### config.mk
export PLATFORM = asap7
export DESIGN_NAME = stage_if
export DESIGN_NICKNAME = d
export VERILOG_FILES = /design/src/rtl/stage_if_pkg.sv /design/src/rtl/stage_if.sv
export SDC_FILE = /design/constraint.sdc
export NUM_CORES = 1
export LEC_CHECK = 0
export BUFFER_PORTS_ARGS = -buffer_cell BUFx2_ASAP7_75t_R
export CORE_MARGIN = 0.75
export CORE_UTILIZATION = 30
export CORNER = TC
export DETAILED_ROUTE_END_ITERATION = 16
export GPL_TIMING_DRIVEN = 0
export HOLD_SLACK_MARGIN = 3.0
export SLEW_MARGIN = 20
export SYNTH_ARGS = -nofsm -noshare
export SYNTH_HDL_FRONTEND = slang
export SYNTH_SLANG_ARGS = --single-unit
### constraint.sdc
# times in ps, capacitances in fF
create_clock -name clk -period 300 [get_ports clk]
set_clock_uncertainty 5 [all_clocks]
set_input_delay 0 -clock clk [delete_from_list [all_inputs] [get_ports clk]]
set_output_delay 0 -clock clk [all_outputs]
set_load 3 [all_outputs]
### src/rtl/stage_if_pkg.sv
// Shared definitions for the instruction fetch stage.
//   - if_state_t : 2-bit state encoding S_FETCH, S_KILL, S_HOLD, S_ERR
//   - INSTR_NOP  : bubble instruction word (all zeros)
//   - if2id_t    : layout of the IF -> ID interstage bundle
//                  {instr[31:0], next_pc[31:0]}
package stage_if_pkg;

    localparam int          IF2ID_WIRE_WIDTH = 64;
    localparam logic [31:0] INSTR_NOP        = 32'h0000_0000;

    typedef enum logic [1:0] {
        S_FETCH = 2'd0,
        S_KILL  = 2'd1,
        S_HOLD  = 2'd2,
        S_ERR   = 2'd3
    } if_state_t;

    typedef struct packed {
        logic [31:0] instr;
        logic [31:0] next_pc;
    } if2id_t;

endpackage

### src/rtl/stage_if.sv
// Instruction fetch stage.
// Owns the PC, fetches from instruction memory over a req/ack handshake,
// applies redirects from later stages, honours downstream stall and feeds
// the decode stage through a registered if2id bundle. A NOP bubble
// (instr = 0, next_pc = current pc) is emitted whenever nothing is delivered.
//
// Ports:
//   clk              system clock, all state on posedge
//   rst              synchronous active-low reset
//   stall            downstream not accepting; interstage_if2id holds
//   redirect_en      one-cycle pulse: replace PC with redirect_pc
//   redirect_pc      new fetch address
//   imem_req         fetch request, held until imem_ack
//   imem_addr        fetch address (the pc register)
//   imem_ack         one-cycle pulse, imem_rdata valid in the same cycle
//   imem_rdata       fetched instruction word
//   interstage_if2id registered {instr, next_pc}
//   fetch_exc        misaligned-redirect flag (only with IF_MISALIGN_CHK_EN)
//
// Build option: define IF_MISALIGN_CHK_EN to trap redirects whose low two
// address bits are non-zero into S_ERR and expose fetch_exc.
module stage_if
    import stage_if_pkg::*;
#(
    parameter logic [31:0] RESET_PC = 32'h0000_0000
) (
    input  logic                        clk,
    input  logic                        rst,
    input  logic                        stall,
    input  logic                        redirect_en,
    input  logic [31:0]                 redirect_pc,
    output logic                        imem_req,
    output logic [31:0]                 imem_addr,
    input  logic                        imem_ack,
    input  logic [31:0]                 imem_rdata,
    output logic [IF2ID_WIRE_WIDTH-1:0] interstage_if2id
`ifdef IF_MISALIGN_CHK_EN
    ,
    output logic                        fetch_exc
`endif
);

    if_state_t   state_q, state_d;
    logic [31:0] pc_q, pc_d;
    logic [31:0] hold_q, hold_d;
    logic [31:0] pending_q, pending_d;
    logic        req_q, req_d;
    if2id_t      out_q, out_d;

    logic [31:0] pc_plus4;
    logic        ack_eff;
    logic        redirect_bad;
    logic        pending_bad;
    logic        kill_bad;
    logic [31:0] kill_target;

    assign pc_plus4 = pc_q + 32'd4;

    // An ack only counts while a request is actually outstanding, so a
    // late ack arriving after reset is ignored.
    assign ack_eff = imem_ack & req_q;

`ifdef IF_MISALIGN_CHK_EN
    assign redirect_bad = |redirect_pc[1:0];
    assign pending_bad  = |pending_q[1:0];
    assign fetch_exc    = (state_q == S_ERR);
`else
    assign redirect_bad = 1'b0;
    assign pending_bad  = 1'b0;
`endif

    // When a killed fetch finally acks, a redirect in that same cycle wins
    // over the one parked in pending.
    assign kill_target = redirect_en ? redirect_pc  : pending_q;
    assign kill_bad    = redirect_en ? redirect_bad : pending_bad;

    always_comb begin
        state_d   = state_q;
        pc_d      = pc_q;
        hold_d    = hold_q;
        pending_d = pending_q;
        out_d     = stall ? out_q : '{instr: INSTR_NOP, next_pc: pc_q};

        unique case (state_q)
            S_FETCH: begin
                // Without an outstanding request (first cycle after reset)
                // a redirect can be taken at once; otherwise the request
                // cannot be withdrawn and the redirect is parked in S_KILL.
                if (redirect_en && (ack_eff || !req_q)) begin
                    state_d = redirect_bad ? S_ERR : S_FETCH;
                    pc_d    = redirect_bad ? pc_q  : redirect_pc;
                end else if (redirect_en) begin
                    pending_d = redirect_pc;
                    state_d   = S_KILL;
                end else if (ack_eff) begin
                    if (stall) begin
                        hold_d  = imem_rdata;
                        state_d = S_HOLD;
                    end else begin
                        out_d = '{instr: imem_rdata, next_pc: pc_plus4};
                        pc_d  = pc_plus4;
                    end
                end
            end
            S_KILL: begin
                if (redirect_en) begin
                    pending_d = redirect_pc;
                end
                if (ack_eff) begin
                    state_d = kill_bad ? S_ERR : S_FETCH;
                    pc_d    = kill_bad ? pc_q  : kill_target;
                end
            end
            S_HOLD: begin
                if (redirect_en) begin
                    state_d = redirect_bad ? S_ERR : S_FETCH;
                    pc_d    = redirect_bad ? pc_q  : redirect_pc;
                end else if (!stall) begin
                    out_d   = '{instr: hold_q, next_pc: pc_plus4};
                    pc_d    = pc_plus4;
                    state_d = S_FETCH;
                end
            end
`ifdef IF_MISALIGN_CHK_EN
            S_ERR: begin
                if (redirect_en && !redirect_bad) begin
                    pc_d    = redirect_pc;
                    state_d = S_FETCH;
                end
            end
`endif
            default: begin
                state_d = S_FETCH;
            end
        endcase

        req_d = (state_d == S_FETCH) || (state_d == S_KILL);
    end

    always_ff @(posedge clk) begin
        if (!rst) begin
            state_q   <= S_FETCH;
            pc_q      <= RESET_PC;
            hold_q    <= 32'h0;
            pending_q <= 32'h0;
            req_q     <= 1'b0;
            out_q     <= '{instr: INSTR_NOP, next_pc: RESET_PC};
        end else begin
            state_q   <= state_d;
            pc_q      <= pc_d;
            hold_q    <= hold_d;
            pending_q <= pending_d;
            req_q     <= req_d;
            out_q     <= out_d;
        end
    end

    assign imem_req         = req_q;
    assign imem_addr        = pc_q;
    assign interstage_if2id = out_q;

endmodule

==> reports/metrics.cfg, run 1 <==
[final_layout]
antenna_cells = 0
num-nets-final = 1570
area_growth_pct = 35.1
layout-drive-gt1-share_pct = 54.8
instances_no_fill = 1664

[worst_setup_path]
reg2reg_slack_ps = -28
r2r_end = interstage_if2id[18]
r2r_start = imem_addr[2]
cp.required_ps = 369
critPathMaxFanout = 5
cp_data_arrival_time_ps = 397
worstRegToRegCells = 7
startpoint_type = register
crit_type = register to register
cp-end-kind = register

[timing]
worst_pin_slew_ps = 80.7
finalSetupViolations = 38
grt_setup_unrepaired = true
post-route-period-util_pct = 109
slew_viol_final = 0
fin_ws_ps = -28.2
max_freq_mhz = 3050
holdWs_ps = 4.41
finalCriticalPeriod_ps = 328
finalHoldViolations = 0
max_slew_margin_pct = 74.8

[detailed_routing]
drt_iter0_drc = 365
wl_per_cell_um = 2.50
antenna_left = 0
vias = 12136
avgViaCountPerCell = 7.29
wl_um = 4160
first_pass_iters = 7
drc = 0

[power_and_ir_drop]
ir_drop_v = 0.00456
powerDensity_nw_per_um2 = 10200
p_leak_nw = 157

[synthesis]
ys_seq_area_share_pct = 36.8
synthTopCellsByArea = DFFHQNx1 37%, OA211x2 11%, AO221x1 5.8%, INVx1 5.7%, BUFx2 5.1%
synth_top_cell_by_area = DFFHQNx1
postSynthCellCount = 1019
synth.distinct_cells = 39
synth_ff_type = DFFHQNx1
syn_area_per_cell_um2 = 0.127
synth_most_common_cell = INVx1
synth-seq-cells = 163
yosys-top-cells-count = 168 x INVx1, 163 x DFFHQNx1, 121 x OA211x2, 91 x BUFx2, 67 x NAND2x1
syn-cell-area_um2 = 129
synth_fp_nets = 1088
yosysWarnings = 1
async_flop_share_pct = 0
yosys.area.top_type_share_pct = 36.8

[outcome]
violations = negative setup slack
status = complete, but fails checks

[global_routing]
grt_pass1_vias = 10888
grt_max_degree = 17
globalRouteTotalUtil_pct = 9.86
grt_pass1_wl_um = 6120
grt_overflow = 0

[place]
io_buffers = 163
dp_cells = 1334
gp_congestion = 0.604
dp_hpwl_um = 3000

[clock_tree]
cts.clk_slew.worst_paths_ps = 17
clk_latency_ps = 90
cts_max_path_buffers = 2
clock-sinks = 163
cts-root-buf = BUFx4
cts_tree = done
htree_levels = 4
numCtsBuffers = 17

[die]
start_util_pct = 30.4
ios = 166
fp.dieArea_um2 = 495
die_w_um = 22.2
die_height_um = 22.2
fp-row-count = 76
core_area_um2 = 426

[min_path]
worstHoldStart = imem_ack
holdPathStages = 5
worstHoldPathType = input port to register
whs_endpoint = imem_addr[11]

[flow_run]
maxCapViolCount = 0

[logic make-up after synthesis]
group,count (synthesis),synth area share (%)
XOR/XNOR,6,0.756
AND/OR/NAND/NOR,237,17.4
AO/OA/AOI/OAI,345,33.4
buffers and inverters,268,11.6
flip-flops,163,36.8
[worst max path at each step]
stage | from | end | slack (ps) | cells after the start
floorplan | imem_addr[2] | interstage_if2id[20] | -21 | 7
global placement | imem_addr[2] | imem_addr[20] | -44 | 7
detailed placement | imem_addr[2] | interstage_if2id[20] | -46 | 7
CTS | imem_addr[6] | interstage_if2id[15] | -26 | 7
global route | imem_addr[2] | interstage_if2id[15] | -30 | 7
finish | imem_addr[2] | interstage_if2id[18] | -28 | 7
[per-layer routing]
metal	vias to the layer above	routed length, um	global-route usage, %
M1	4624	-	-
M2	6536	1700	23.7
M3	840	2010	19.7
M4	136	347	2.29
M5	0	112	2.24
M6	0	0	0
M7	-	0	0
[report_power, final]
part	total, mW	internal [mW]	switching, mW
registers	0.728	0.701	0.0268
clock network	0.620	0.366	0.254
logic	0.435	0.214	0.220
[placed cells by master, fill, tap and decap left out, drive strengths merged, types with 5 or more instances in the layout]
master | netlist | final
OAI21 | 6 | 6
BUF | 100 | 589
INV | 168 | 172
NOR3 | 11 | 11
AO222 | 5 | 5
NOR2 | 10 | 10
OA21 | 38 | 38
OR3 | 40 | 40
OR2 | 11 | 11
DFFHQN | 163 | 163
OA211 | 121 | 121
XNOR2 | 5 | 5
AO221 | 52 | 52
NAND2 | 67 | 67
OA31 | 6 | 6
AO21 | 59 | 59
OR4 | 31 | 31
AO32 | 9 | 9
AO31 | 6 | 6
AND4 | 8 | 8
AND2 | 20 | 20
OR5 | 7 | 7
AOI211 | 5 | 5
OA222 | 9 | 9
AOI21 | 11 | 11
AOI221 | 10 | 10
AND3 | 27 | 27
[critical path: stages, from the launching register on]
cell and delay [ps]:
DFFHQNx1 53, BUFx6f 22, OR5x1 50, OR4x2 62, BUFx6f 25, OR4x1 40, AO32x1 38, AOI21x1 14
[flip-flops by register name (all words and copies together) (netlist names)]
register / count
imem_req: 1
interstage_if2id: 64
pending_q: 32
state_q: 2
imem_addr: 32
hold_q: 32
[timing repair]
item | in CTS | in global routing
endpoints found under the hold margin | 143 | 4
cloned | 0 | 1
gates resized for setup | 13 | 18
setup buffers | 15 | 12
hold buffers | 270 | 4
endpoints found under the setup margin | 80 | 74
pin swaps | 18 | 11
[layout make-up]
cell class              count  area [um2]
multi-input cells         588        67.1
repair buffers            465        34.5
well taps                 152        4.43
plain buffers              98        7.92
clock buffers              26        5.23
inverters                 168        7.39
flip-flops and latches    163        47.5
clock inverters             4       0.350
fillers                  2177         251
[per-stage QoR]
| stage | util, % | total power, mW | instance area, um2 | TNS, ps | setup slack (ps) |
|---|---|---|---|---|---|
| after global placement | 34.2 | 1.11 | 146 | -1093 | -44.2 |
| final | 41.0 | 1.78 | 174 | -616 | -28.2 |
| after global routing | 41.0 | 1.82 | 174 | -706 | -30.4 |
| after CTS | 40.6 | 1.78 | 173 | -557 | -26.1 |
| after detailed placement | 34.2 | 1.11 | 146 | -1135 | -45.9 |
| after floorplan | - | 1.01 | 129 | -242 | -21.2 |
Note: power is estimated with default switching activity, not from simulation.
==> inputs of run 2 (changes only) <==
--- a/config.mk
+++ b/config.mk
@@ -6,12 +6,14 @@
 export NUM_CORES = 1
 export LEC_CHECK = 0
 export BUFFER_PORTS_ARGS = -buffer_cell BUFx2_ASAP7_75t_R
+export CAP_MARGIN = 30
 export CORE_MARGIN = 0.75
 export CORE_UTILIZATION = 30
 export CORNER = TC
 export DETAILED_ROUTE_END_ITERATION = 16
 export GPL_TIMING_DRIVEN = 0
 export HOLD_SLACK_MARGIN = 3.0
+export SETUP_SLACK_MARGIN = 50.0
 export SLEW_MARGIN = 20
 export SYNTH_ARGS = -nofsm -noshare
 export SYNTH_HDL_FRONTEND = slang
==> run 2 against run 1 <==
Against the previous run: first-iteration DRC count rose by 11%; total power rose by 10%; combinational power rose by 12%; the run still ends with negative setup slack unresolved.
==> reports/metrics.cfg, run 2 (synthesis gave the netlist of run 1 again) <==
[die]
die_w_um = 22.2
die_height_um = 22.2
fp.dieArea_um2 = 495
ios = 166
start_util_pct = 30.4
core_area_um2 = 426
fp-row-count = 76

[worst_setup_path]
cp.required_ps = 365
cp-end-kind = register
crit_type = register to register
critPathMaxFanout = 6
startpoint_type = register
cp_data_arrival_time_ps = 401

[global_routing]
grt_overflow = 0
grt_pass1_wl_um = 6380
grt_max_degree = 17
grt_pass1_vias = 11222
globalRouteTotalUtil_pct = 10.3

[timing]
worst_pin_slew_ps = 73.3
max_slew_margin_pct = 77.1
finalCriticalPeriod_ps = 336
post-route-period-util_pct = 112
slew_viol_final = 0
fin_ws_ps = -36.3
grt_setup_unrepaired = true
max_freq_mhz = 2970
finalSetupViolations = 38
finalHoldViolations = 0

[final_layout]
area_growth_pct = 44.8
instances_no_fill = 1724
final_cell_mix = 506 x BUFx2, 163 x DFFHQNx1, 162 x INVx1
layout_commonest_cell = BUFx2
layout-drive-gt1-share_pct = 58.8
antenna_cells = 0
num-nets-final = 1628
fin_util_pct = 44.0
fillers = 2094
largest_register_ffs = 64

[outcome]
violations = negative setup slack
status = complete, but fails checks

[clock_tree]
cts_max_path_buffers = 2
cts-root-buf = BUFx4
htree_levels = 4
cts_tree = done
numCtsBuffers = 17
clock-sinks = 163
cts.clk_slew.worst_paths_ps = 17
clk_latency_ps = 92

[place]
gp_congestion = 0.618
dp_cells = 1334
pre_cts_slack_ps = -43.0
dp_hpwl_um = 3030
io_buffers = 163

[flow_run]
maxCapViolCount = 0

[power_and_ir_drop]
p_leak_nw = 178
powerDensity_nw_per_um2 = 10500
finalPower_mw = 1.96
ir_drop_v = 0.00493

[detailed_routing]
wl_um = 4380
drc = 0
first_pass_iters = 6
vias = 12702
wl_per_cell_um = 2.54
drt_iter0_drc = 404
antenna_left = 0
avgViaCountPerCell = 7.37

[min_path]
worstHoldPathType = input port to register

run 2: critical path, cell delays in order, from the launching register on:
cell	delay, ps
DFFHQNx1	50
BUFx3	22
OR5x1	63
OR4x2	63
BUFx3	28
OR3x1	33
AO221x1	35
AOI221x1	16
run 2: layer usage:
layer	track usage (%)	wire [um]
M7	0	0
M6	0	1
M5	3.41	183
M4	3.03	454
M3	20.3	2090
M2	23.7	1650
run 2: path summary, 6_finish.rpt:
path	from	to	slack, ps	depth (start not counted)
worst min register to register	interstage_if2id[22]	interstage_if2id[22]	59	1
worst min-delay path	imem_rdata[27]	hold_q[27]	5	6
worst max register to register	imem_addr[6]	interstage_if2id[22]	-36	7
worst max-delay path	imem_addr[6]	interstage_if2id[22]	-36	7
run 2: metrics by stage:
| step | area, um2 | TNS (ps) | hold WS [ps] |
|---|---|---|---|
| after floorplan | 130 | -239 | 14.4 |
| after global placement | 147 | -808 | 32.2 |
| after detailed placement | 147 | -833 | 32.5 |
| after CTS | 181 | -602 | 3.09 |
| after global routing | 187 | -1031 | 3.03 |
| final | 187 | -894 | 5.45 |
run 2: layout make-up:
type,instances,area (um2),share of cell area (%)
clock buffers,28,6.71,3.59
multi-input cells,590,69.3,37.0
clock inverters,4,0.539,0.288
inverters,168,7.45,3.98
repair buffers,519,40.7,21.8
flip-flops and latches,163,47.5,25.4
well taps,152,4.43,2.37
plain buffers,100,10.4,5.56
run 2: power breakdown:
group,switching (mW),internal (mW)
registers,0.0287,0.700
logic,0.236,0.251
clock network,0.267,0.481
total,0.532,1.43
run 2: repair_timing:
item                                   in CTS  in global routing
endpoints found under the hold margin     143                 23
cloned                                     13                  5
resized for setup                         102                 67
setup buffers                              40                 10
hold buffers                              267                 23
setup endpoints to repair                 152                159
pin swaps                                 107                 72
==> inputs of run 3 (changes only) <==
--- a/config.mk
+++ b/config.mk
@@ -5,6 +5,7 @@
 export SDC_FILE = /design/constraint.sdc
 export NUM_CORES = 1
 export LEC_CHECK = 0
+export ABC_AREA = 1
 export BUFFER_PORTS_ARGS = -buffer_cell BUFx2_ASAP7_75t_R
 export CAP_MARGIN = 30
 export CORE_MARGIN = 0.75
==> run 3 against run 2 <==
Against the previous run: the run now ends clean; global-route usage shrank 0.81 points; cell count up 6.7%; sequential power is 2% higher; critical path depth is the same; clock power up 7.4%; routed wire length fell by 1.7%; count of clock-buffer cells in the layout is 8 lower; flip-flop and latch count stayed put.
==> reports/metrics.cfg, run 3 <==
[final_layout]
layout_commonest_cell = BUFx2
antenna_cells = 0
area_growth_pct = 45.4
final_cell_mix = 454 x BUFx2, 157 x DFFHQNx1, 124 x OA21x2
largest_register_ffs = 64
num-nets-final = 1736
layout-drive-gt1-share_pct = 56.7

[synthesis]
synth_top_cell_by_area = DFFHQNx1
syn-cell-area_um2 = 141
yosys.area.top_type_share_pct = 33.7
synthTopCellsByArea = DFFHQNx1 34%, NAND2x1 9.7%, OA21x2 9.0%, AOI221x1 8.7%, NOR2x1 5.6%
yosys-top-cells-count = 163 x DFFHQNx1, 156 x NAND2x1, 126 x INVx1, 124 x OA21x2, 91 x NOR2x1
postSynthCellCount = 1136
yosysWarnings = 1
syn_area_per_cell_um2 = 0.124
synth_ff_type = DFFHQNx1
ys_seq_area_share_pct = 33.7
synth.distinct_cells = 33
synth-seq-cells = 163
async_flop_share_pct = 0
synth_most_common_cell = DFFHQNx1
synth_fp_nets = 1205

[die]
start_util_pct = 30.2
fp.dieArea_um2 = 537
core_area_um2 = 468
ios = 166
fp-row-count = 80
die_height_um = 23.2
die_w_um = 23.2

[timing]
finalSetupTns_ps = 0
max_freq_mhz = 3660
holdWs_ps = 7.84
slew_viol_final = 0
finalHoldViolations = 0
fin_ws_ps = 26.5
worst_pin_slew_ps = 95.8
finalSetupViolations = 0
post-route-period-util_pct = 91.2
max_slew_margin_pct = 70.1
grt_setup_unrepaired = true
finalCriticalPeriod_ps = 274

[global_routing]
m4_usage_pct = 2.86
m2_usage_pct = 21.8
grt_overflow = 0
grt_max_degree = 17
grtUsagem3_pct = 19.5
grt_pass1_vias = 11748
grt_busiest_layer = M2
globalRouteTotalUtil_pct = 9.52
grt_pass1_wl_um = 6330

[flow_run]
maxCapViolCount = 0

[worst_setup_path]
cp_data_arrival_time_ps = 335
crit_type = register to register
cp-end-kind = register
critPathMaxFanout = 6
r2r_start = imem_req
reg2reg_slack_ps = 26
startpoint_type = register
r2r_end = interstage_if2id[17]
cp.required_ps = 361
crit_path_end = interstage_if2id[17]
worstRegToRegCells = 7
setup.worst_path.start = imem_req

[place]
io_buffers = 163
dp_hpwl_um = 3060
pre_cts_slack_ps = -8.55
gp_congestion = 0.592

[power_and_ir_drop]
switchingPower_mw = 0.651
powerDensity_nw_per_um2 = 10400
intPower_mw = 1.47
p_comb_share_pct = 27.1
seq_power_share_pct = 35.1
p_leak_nw = 196
power.share.switching_pct = 30.6
ir_drop_v = 0.00778
pwr-share-clk_pct = 37.8

[outcome]
status = finished clean

[clock_tree]
clk_latency_ps = 83
numCtsBuffers = 17
cts-root-buf = BUFx8
htree_levels = 4
clock-sinks = 163
cts_tree = done
cts_max_path_buffers = 2
cts.clk_slew.worst_paths_ps = 14

[detailed_routing]
wl_per_cell_um = 2.34
antenna_left = 0
wl_um = 4310
vias = 12692
avgViaCountPerCell = 6.90
dr_wl_m3_um = 2130
drc = 0
dr_wl_m4_um = 379
m2Wirelength_um = 1680
first_pass_iters = 4
drt_iter0_drc = 181

[min_path]
worstHoldPathType = input port to register

[run 3: per-layer routing]
layer	share of wire [%]	vias up
M4	8.8	135
M7	0	-
M6	0	0
M1	-	4902
M5	2.8	0
M3	49	751
M2	39	6904
[run 3: power groups by stage]
stage / Sequential (mW) / Clock (mW) / Combinational [mW]
after floorplan: 0.759 / 0 / 0.329
after global placement: 0.765 / 0 / 0.427
after detailed placement: 0.765 / 0 / 0.429
after CTS: 0.744 / 0.812 / 0.528
after global routing: 0.747 / 0.833 / 0.600
final: 0.745 / 0.803 / 0.575
[run 3: worst min path at each step]
| stage | startpoint | to | slack [ps] | cells past startpoint |
|---|---|---|---|---|
| after floorplan | redirect_pc[5] | imem_addr[5] | 5 | 2 |
| after global placement | redirect_pc[16] | imem_addr[16] | 29 | 3 |
| after detailed placement | redirect_pc[16] | imem_addr[16] | 29 | 3 |
| after CTS | imem_rdata[18] | interstage_if2id[50] | 5 | 7 |
| after global routing | redirect_pc[24] | imem_addr[24] | 5 | 7 |
| final | stall | imem_addr[10] | 8 | 6 |
[run 3: per-stage QoR]
stage          instance area (um2)  instances  power, mW  utilization [%]
3_3_place_gp                   159       1459       1.19             33.9
2_1_floorplan                  142       1136       1.09                -
5_1_grt                        205       1840       2.18             43.9
4_1_cts                        195       1804       2.08             41.7
6_report                       205       1840       2.12             43.9
3_5_place_dp                   159       1459       1.19             33.9
[run 3: kinds of logic (layout without fill, tap and decap cells)]
family / Yosys count / after routing / synth area share [%]
flip-flops: 163 / 163 / 33.7
AO/OA/AOI/OAI: 431 / 431 / 36.4
buffers and inverters: 222 / 765 / 9.16
AND/OR/NAND/NOR: 311 / 312 / 19.7
XOR/XNOR: 9 / 9 / 1.02
[run 3: layout make-up]
class | instances | area [um2]
Multi-Input combinational cell | 752 | 85.3
Clock buffer | 20 | 6.39
Fill cell | 2186 | 263
Timing Repair Buffer | 511 | 42.6
Sequential cell | 163 | 47.6
Buffer | 89 | 10.4
Inverter | 133 | 6.30
Clock inverter | 12 | 1.90
Tap cell | 160 | 4.67
[run 3: what timing repair did]
action / 4_1_cts / 5_1_grt
cloned: 6 / 13
endpoints found under the setup margin: 158 / 156
pin swaps: 61 / 82
gates resized for setup: 116 / 130
hold buffers: 246 / 0
endpoints found under the hold margin: 132 / 0
setup buffers: 61 / 23
[run 3: critical path: stages (launching register included)]
cell	delay, ps
DFFHQNx1	65
OR3x1	42
NOR2x2	20
NOR2x2	24
BUFx6f	30
BUFx12f	21
OR3x1	33
AOI21x1	14
